File: config.mk
export PLATFORM = ihp-sg13g2
export DESIGN_NAME = mem_port_arbiter
export DESIGN_NICKNAME = d
export VERILOG_FILES = /design/src/rtl/mem_port_arbiter.sv
export SDC_FILE = /design/constraint.sdc
export NUM_CORES = 1
export LEC_CHECK = 0
export BUFFER_PORTS_ARGS = -buffer_cell sg13g2_buf_2
export CAP_MARGIN = 20
export CORE_UTILIZATION = 35
export DETAILED_ROUTE_END_ITERATION = 12
export GPL_TIMING_DRIVEN = 0
export HOLD_SLACK_MARGIN = 0.03
export PLACE_DENSITY = 0.64
export SLEW_MARGIN = 20
export SYNTH_ARGS = -nofsm -noshare
export SYNTH_HDL_FRONTEND = slang
export SYNTH_SLANG_ARGS = --single-unit
export TNS_END_PERCENT = 10
File: constraint.sdc
create_clock -name clk -period 1.83 [get_ports clk]
set_input_delay 0.0915 -clock clk [delete_from_list [all_inputs] [get_ports clk]]
set_output_delay 0.0915 -clock clk [all_outputs]
set_load 0.05 [all_outputs]
File: src/rtl/mem_port_arbiter.sv
// ============================================================================
// Module  : mem_port_arbiter
// Purpose : Shares one single-port, variable-latency memory between the fetch
//           and data ports, with starvation guard and sticky timeout flag.
// Rev     : 1.0  initial release
// ============================================================================
`default_nettype none

module mem_port_arbiter #(
    parameter int STARVE_LIM = 3,
    parameter int MAX_WAIT   = 15
) (
    input  logic        clk,
    input  logic        rst,
    // fetch port
    input  logic        i_req,
    input  logic [31:0] i_addr,
    output logic [31:0] i_rdata,
    output logic        i_ready,
    // data port
    input  logic        d_req,
    input  logic        d_we,
    input  logic [31:0] d_addr,
    input  logic [31:0] d_wdata,
    output logic [31:0] d_rdata,
    output logic        d_ready,
    // memory side
    output logic        mem_req,
    output logic        mem_we,
    output logic [31:0] mem_addr,
    output logic [31:0] mem_wdata,
    input  logic [31:0] mem_rdata,
    input  logic        mem_ack,
    // pipeline status
    output logic        stall,
    output logic        err
);

    localparam int c_STARVE_W = (STARVE_LIM < 1) ? 1 : $clog2(STARVE_LIM + 1);
    localparam int c_WAIT_W   = (MAX_WAIT < 1) ? 1 : $clog2(MAX_WAIT + 1);
    localparam logic [c_STARVE_W-1:0] c_STARVE_LIM = c_STARVE_W'(STARVE_LIM);
    localparam logic [c_WAIT_W-1:0]   c_MAX_WAIT   = c_WAIT_W'(MAX_WAIT);

    typedef enum logic [1:0] {
        ST_IDLE   = 2'd0,
        ST_I_BUSY = 2'd1,
        ST_D_BUSY = 2'd2,
        ST_DONE   = 2'd3
    } state_t;

    state_t                  r_state;
    logic                    r_mem_req;
    logic                    r_mem_we;
    logic [31:0]             r_mem_addr;
    logic [31:0]             r_mem_wdata;
    logic [31:0]             r_i_rdata;
    logic [31:0]             r_d_rdata;
    logic                    r_i_ready;
    logic                    r_d_ready;
    logic                    r_err;
    logic [c_STARVE_W-1:0]   r_starve_cnt;
    logic [c_WAIT_W-1:0]     r_wait_cnt;

    logic w_starved;
    logic w_grant_d;
    logic w_grant_i;
    logic w_timeout;
    logic [31:0] w_cap_data;

    // Data port normally wins (older instruction) unless fetch has been starved.
    assign w_starved  = i_req && (r_starve_cnt == c_STARVE_LIM);
    assign w_grant_d  = (r_state == ST_IDLE) && d_req && !w_starved;
    assign w_grant_i  = (r_state == ST_IDLE) && !w_grant_d && i_req;
    assign w_timeout  = !mem_ack && (r_wait_cnt == c_MAX_WAIT);
    assign w_cap_data = mem_ack ? mem_rdata : 32'h0;

    always_ff @(posedge clk or negedge rst) begin
        if (!rst) begin
            r_state      <= ST_IDLE;
            r_mem_req    <= 1'b0;
            r_mem_we     <= 1'b0;
            r_mem_addr   <= 32'h0;
            r_mem_wdata  <= 32'h0;
            r_i_rdata    <= 32'h0;
            r_d_rdata    <= 32'h0;
            r_i_ready    <= 1'b0;
            r_d_ready    <= 1'b0;
            r_err        <= 1'b0;
            r_starve_cnt <= '0;
            r_wait_cnt   <= '0;
        end else begin
            if (!i_req) begin
                r_starve_cnt <= '0;
            end

            case (r_state)
                ST_IDLE: begin
                    if (w_grant_d) begin
                        r_state     <= ST_D_BUSY;
                        r_mem_req   <= 1'b1;
                        r_mem_we    <= d_we;
                        r_mem_addr  <= d_addr;
                        r_mem_wdata <= d_wdata;
                        r_wait_cnt  <= '0;
                        if (i_req && (r_starve_cnt != c_STARVE_LIM)) begin
                            r_starve_cnt <= r_starve_cnt + c_STARVE_W'(1);
                        end
                    end else if (w_grant_i) begin
                        r_state      <= ST_I_BUSY;
                        r_mem_req    <= 1'b1;
                        r_mem_we     <= 1'b0;
                        r_mem_addr   <= i_addr;
                        r_wait_cnt   <= '0;
                        r_starve_cnt <= '0;
                    end
                end

                ST_I_BUSY, ST_D_BUSY: begin
                    if (mem_ack || w_timeout) begin
                        r_state   <= ST_DONE;
                        r_mem_req <= 1'b0;
                        if (w_timeout) begin
                            r_err <= 1'b1;
                        end
                        if (r_state == ST_I_BUSY) begin
                            r_i_rdata <= w_cap_data;
                            r_i_ready <= 1'b1;
                        end else begin
                            // Stores complete without touching the load-data register.
                            if (!r_mem_we) begin
                                r_d_rdata <= w_cap_data;
                            end
                            r_d_ready <= 1'b1;
                        end
                    end else begin
                        r_wait_cnt <= r_wait_cnt + c_WAIT_W'(1);
                    end
                end

                ST_DONE: begin
                    r_i_ready <= 1'b0;
                    r_d_ready <= 1'b0;
                    r_state   <= ST_IDLE;
                end

                default: begin
                    r_state <= ST_IDLE;
                end
            endcase
        end
    end

    assign mem_req   = r_mem_req;
    assign mem_we    = r_mem_we;
    assign mem_addr  = r_mem_addr;
    assign mem_wdata = r_mem_wdata;
    assign i_rdata   = r_i_rdata;
    assign d_rdata   = r_d_rdata;
    assign i_ready   = r_i_ready;
    assign d_ready   = r_d_ready;
    assign err       = r_err;
    assign stall     = (i_req && !r_i_ready) || (d_req && !r_d_ready);

endmodule

`default_nettype wire

Word-level counts from Yosys, hierarchy flattened

Cells that the tools add are included.

Input port bits: 134
Logic and storage cells: 86
Output and inout port bits: 134
Bits in registers: 141

Bitwise operators: 2
Equal/unequal tests: 11
Reductions and logical operators: 31
Multiplexer cells: 28
Add/sub/neg operators: 2

Operator list:

| cell                                                                   | count |
|---|---|
| 32-bit 2-to-1 mux                                                      | 3 |
| 3-bit AND reduction                                                    | 6 |
| 2-bit 2-to-1 mux                                                       | 8 |
| 4-bit 2-to-1 mux                                                       | 3 |
| 2-bit inequality test (second input constant)                          | 5 |
| 1-bit logical AND                                                      | 9 |
| 1-bit 2-to-1 mux                                                       | 9 |
| 4-bit one-hot mux with 2 select lines                                  | 1 |
| 2-bit equality test (second input constant)                            | 3 |
| 1-bit one-hot mux with 2 select lines                                  | 3 |
| 2-bit one-hot mux with 3 select lines                                  | 1 |
| 2-bit AND reduction                                                    | 3 |
| 2-bit nonzero test                                                     | 3 |
| 1-bit logical NOT                                                      | 5 |
| 4-bit by 1-bit adder with 4-bit output (second input constant)         | 1 |
| 4-bit equality test (second input constant)                            | 1 |
| 4-bit AND reduction                                                    | 1 |
| 3-bit inequality test (second input constant)                          | 1 |
| 2-bit by 1-bit adder with 2-bit output (second input constant)         | 1 |
| 2-bit by 1-bit equality test with 1-bit output (second input constant) | 1 |
| 2-bit logical NOT                                                      | 1 |
| 1-bit logical OR                                                       | 2 |
| 1-bit inverter                                                         | 2 |
| 2-bit OR reduction                                                     | 1 |

Longest topological paths before layout

Depth in word-level cells: 10
Mapped depth: 8
Mapped depth without buffers: 4

Worst setup path after synthesis

No wires, ideal clock.

Kind: register to register
Start point: register r_state[0]
End point: register r_mem_addr[10], in the netlist mem_addr[10]
Path slack: 818 ps
Data required time: 1708 ps
Data arrival time: 890 ps
Clock period less this slack: 1012 ps
Library setup time: 122 ps
Buffers on the path: 3
Stages on the path, launching flop included: 8
Path through: dfrbpq_1 buf_8 nor2_2 nand2_1 buf_4 buf_8 mux2_1 mux2_1

Longest elaborated chain between the ends: 8
Elaborated cells on any way between the ends: 9
Those cells by class: 1 x mux; 8 x reduce/logical

Ends and longest elaborated chain:

| item                                 | RTL line   | text |
|---|---|---|
| start, declared                      | 51         | `state_t r_state;` |
| start signal, assigned               | 79         | `r_state <= ST_IDLE;` |
| start signal, assigned               | 99         | `r_state <= ST_D_BUSY;` |
| start signal, assigned               | 109        | `r_state <= ST_I_BUSY;` |
| 2-bit logical NOT (*)                | 72, 73, 96 |  |
| 1-bit logical AND (2 in a row)       | 72         | `assign w_grant_d = (r_state == ST_IDLE) && d_req && !w_starved;` |
| 1-bit logical NOT                    | 73         | `assign w_grant_i = (r_state == ST_IDLE) && !w_grant_d && i_req;` |
| 1-bit logical AND (2 in a row)       | 73         |  |
| 2-bit nonzero test (no source line)  | -          |  |
| 2-bit AND reduction (no source line) | -          |  |
| end signal, assigned                 | 102        | `r_mem_addr <= d_addr;` |
| end signal, assigned                 | 112        | `r_mem_addr <= i_addr;` |
| end, declared                        | 54         | `logic [31:0] r_mem_addr;` |

Mark *: on every way between the ends. The rest lies on a longest branch, timed or not.
A chain may end at the register's enable or synchronous reset.

Worst setup path after layout

Start point: register r_state[0]
End point: register r_mem_addr[14], in the netlist mem_addr[14]

Same word-level chain as after synthesis.

==> flow_summary_export.csv <==
group,metric,value,unit
global_routing,grt_pass1_vias,6339,
pwr,power,16560,uW
worst_setup_path,worstRegToRegCells,10,
detailed_routing,num_vias,5567,
timing,skew,4.183,ps
die,core-area,0.03181,mm2
worst_setup_path,critPathMaxFanout,8,
detailed_routing,routedWlPerCell,31.44,um
synth,syn_nets,635,
die,nWellTaps,0,
detailed_routing,via_per_inst,5.485,
flow_run,maxCapViolations,0,
worst_setup_path,cp.required,2080,ps
cells_and_area,final.fill_count,1592,
pwr,swShare,32.55,%
detailed_routing,drt_iter0_markers,288,
die,fp.dieH,214.4,um
synth,synth_cell_type_count,26,
synth,yosysSeqAreaShare,61.35,%
worst_hold_path,min_path_type,"input port to asynchronous set/reset pin",
timing,slew_headroom,89.07,%
die,die-area,0.04595,mm2
worst_setup_path,arrival,1920,ps
timing,setup_viol,0,
timing,fmax,0.5964,GHz
global_routing,grt_pass1_wl,47710,um
clock_network,root_buffer,"buf_8",
worst_setup_path,crit_chain,"buf_8 > buf_2 > nor2_2 > buf_1 > nand2_1 > buf_4 > buf_8 > mux2_1 > mux2_1 > dlygate4sd3_1",
cells_and_area,register_area,0.006907,mm2
die,io_pins,268,
pwr,peakVddDrop,20430,uV
worst_setup_path,cp_slowest_cell,"dlygate4sd3_1",
pwr,p_sw,5391,uW
worst_setup_path,critPathTopFamily,"buffers and inverters",
synth,syn_avg_cell_area,22.47,um2
detailed_routing,drc,0,
detailed_routing,wl,31910,um
global_routing,overflow,0,
worst_setup_path,reg2reg_slack,150,ps
cells_and_area,layout-drive-gt1-share,34.29,%
pwr,pwr-share-seq,40.4,%
cells_and_area,final_cell_mix,"277 x buf_2, 141 x dfrbpq_1, 132 x dlygate4sd3_1",
cells_and_area,fin_nets,1138,
clock_network,htreeDepth,5,
timing,drv_fanout,1,
timing,worst_pin_slew,274.2,ps
worst_setup_path,path_buf_inv,6,
die,start_util,35.39,%
worst_setup_path,start_kind,"flip-flop",
worst_setup_path,crit_start,"r_state[0]",
timing,drv_slew,0,
worst_setup_path,cp-end-kind,"flip-flop",
pwr,p_int,11170,uW
detailed_routing,dr.pass1.iters,4,
worst_setup_path,cp.depth,10,
timing,finalCritPeriodShare,91.62,%
synth,ys_ff_latch,141,
clock_network,cts_tree,"built",
timing,holdWs,78.18,ps
placement,place_hpwl,22460,um
clock_network,clock_latency,370,ps
global_routing,antenna_found_initial,0,
synth,synthCells,501,
global_routing,grt_max_degree,17,
die,dieWidth,214.4,um
synth,synth_area,0.01126,mm2
pwr,leakagePower,1.060,uW
timing,tns,0,ps
clock_network,postCtsSetupBuffers,0,
cells_and_area,multi_input_area,0.003848,mm2
cells_and_area,final_common_cell,"buf_2",
cells_and_area,diodes,0,
clock_network,cts.clk_slew.worst_paths,30,ps
timing,min_period,1677,ps
placement,place_congestion,0.5920,
global_routing,grtUsageTotal,9.208,%
detailed_routing,ant_nets,0,
worst_setup_path,crit_end,"mem_addr[14]",
placement,portBuffers,266,
clock_network,cts_sinks,141,
detailed_routing,wl_metal4,626,um
synth,yosys_warnings,1,
die,core.rowCount,47,
timing,rsz0062_at_grt,"false",
detailed_routing,wl_metal3,14580,um
outcome,status,"finished, violations left",
detailed_routing,wl_metal2,16700,um
clock_network,cts_max_path_buffers,3,
worst_setup_path,slowest_delay,380,ps
pwr,clockPowerShare,22.7,%
worst_setup_path,r2r-start,"r_state[0]",
clock_network,cts_buffers,49,
outcome,violations,"fanout limit",
pwr,p_comb_share,36.9,%
timing,final-hold-violation-count,0,
cells_and_area,post-route-util,55.96,%
worst_setup_path,worstSetupPathType,"flip-flop to flip-flop",
worst_setup_path,timing.rr.end,"mem_addr[14]",
pwr,p_per_area,930.5,mW/mm2
cells_and_area,area_growth,58.11,%
==> synthesized netlist by cell type (all sizes together) <==
cell	instances	area share (%)
dfrbpq	141	61
nor3	4	0.32
a221oi	2	0.26
nand3b	1	0.11
and3	2	0.23
nand2b	7	0.61
buf	35	4.2
a22oi	2	0.19
and2	1	0.081
or2	1	0.081
nand2	43	2.8
mux2	96	15
inv	6	0.29
nand3	6	0.48
nor2	68	4.4
nor2b	6	0.52
a21oi	9	0.73
a21o	67	7.6
o21ai	4	0.32
==> stage by stage <==
stage	worst slack, ps	cell area (um2)	std cells
final	153.3	17800	1015
after global routing	27.00	17800	1015
after CTS	17.86	17800	1015
after detailed placement	-86.33	14060	821
after global placement	-331.0	13670	767
after floorplan	818.2	11260	501
==> worst register-to-register path, stage delays in order (launching register included) <==
cell           delay [ps]
dfrbpq_1              210
buf_8                  90
buf_2                 110
nor2_2                 50
buf_1                 140
nand2_1                70
buf_4                 140
buf_8                 100
mux2_1                150
mux2_1                110
dlygate4sd3_1         380
==> power by group through the flow <==
stage	combinational [uW]	sequential [uW]	clock (uW)
detailed placement	5870	6690	0
floorplan	1820	8860	0
global placement	5710	6690	0
finish	6100	6700	3760
CTS	6110	6680	3790
global route	6440	6810	3950
==> logic make-up (layout without fill, tap and decap cells) <==
| logic type | Yosys count | in the layout | synth area share [%] |
|---|---|---|---|
| compound gates | 84 | 84 | 9.057 |
| buf+inv | 41 | 555 | 4.464 |
| flops | 141 | 141 | 61.35 |
| mux | 96 | 96 | 15.47 |
| simple gates | 139 | 139 | 9.654 |
==> state kept, by name (all words and copies together), names as in the netlist <==
name,cells
d_rdata,32
i_rdata,32
mem_addr,32
mem_wdata,32
r_wait_cnt,4
r_starve_cnt,2
r_state,2
d_ready,1
err,1
i_ready,1
mem_req,1
mem_we,1
==> final cells by class <==
type                       count  share of cell area (%)
inverter                       6                  0.1835
clock buffer                  49                   8.450
sequential                   141                   38.80
timing repair buffer         452                   27.91
buffer                        35                   2.640
clock inverter                13                  0.3975
multi-input combinational    319                   21.62
==> timing repair <==
item | in CTS | in global routing
pin swaps | 0 | 0
setup endpoints to repair | 7 | 12
hold endpoints to repair | 132 | 0
hold buffers | 132 | 0
gates resized for setup | 1 | 3
==> per-layer routing <==
| metal | up-vias | track usage [%] | part of all wire, % |
|---|---|---|---|
| Metal5 | - | 0 | 0 |
| Metal4 | 0 | 0.1635 | 2.0 |
| Metal3 | 77 | 15.05 | 46 |
| Metal2 | 2637 | 22.33 | 52 |
| Metal1 | 2853 | - | - |
==> worst min-delay path by stage <==
| stage | to | slack, ps | cells past startpoint |
|---|---|---|---|
| finish | i_rdata[21] | 80 | 2 |
| global route | i_rdata[21] | 80 | 2 |
| CTS | i_rdata[21] | 60 | 2 |
| detailed placement | mem_we | 270 | 3 |
| global placement | mem_req | 270 | 2 |
| floorplan | d_rdata[0] | 190 | 0 |
(Power assumes the default switching activity.)
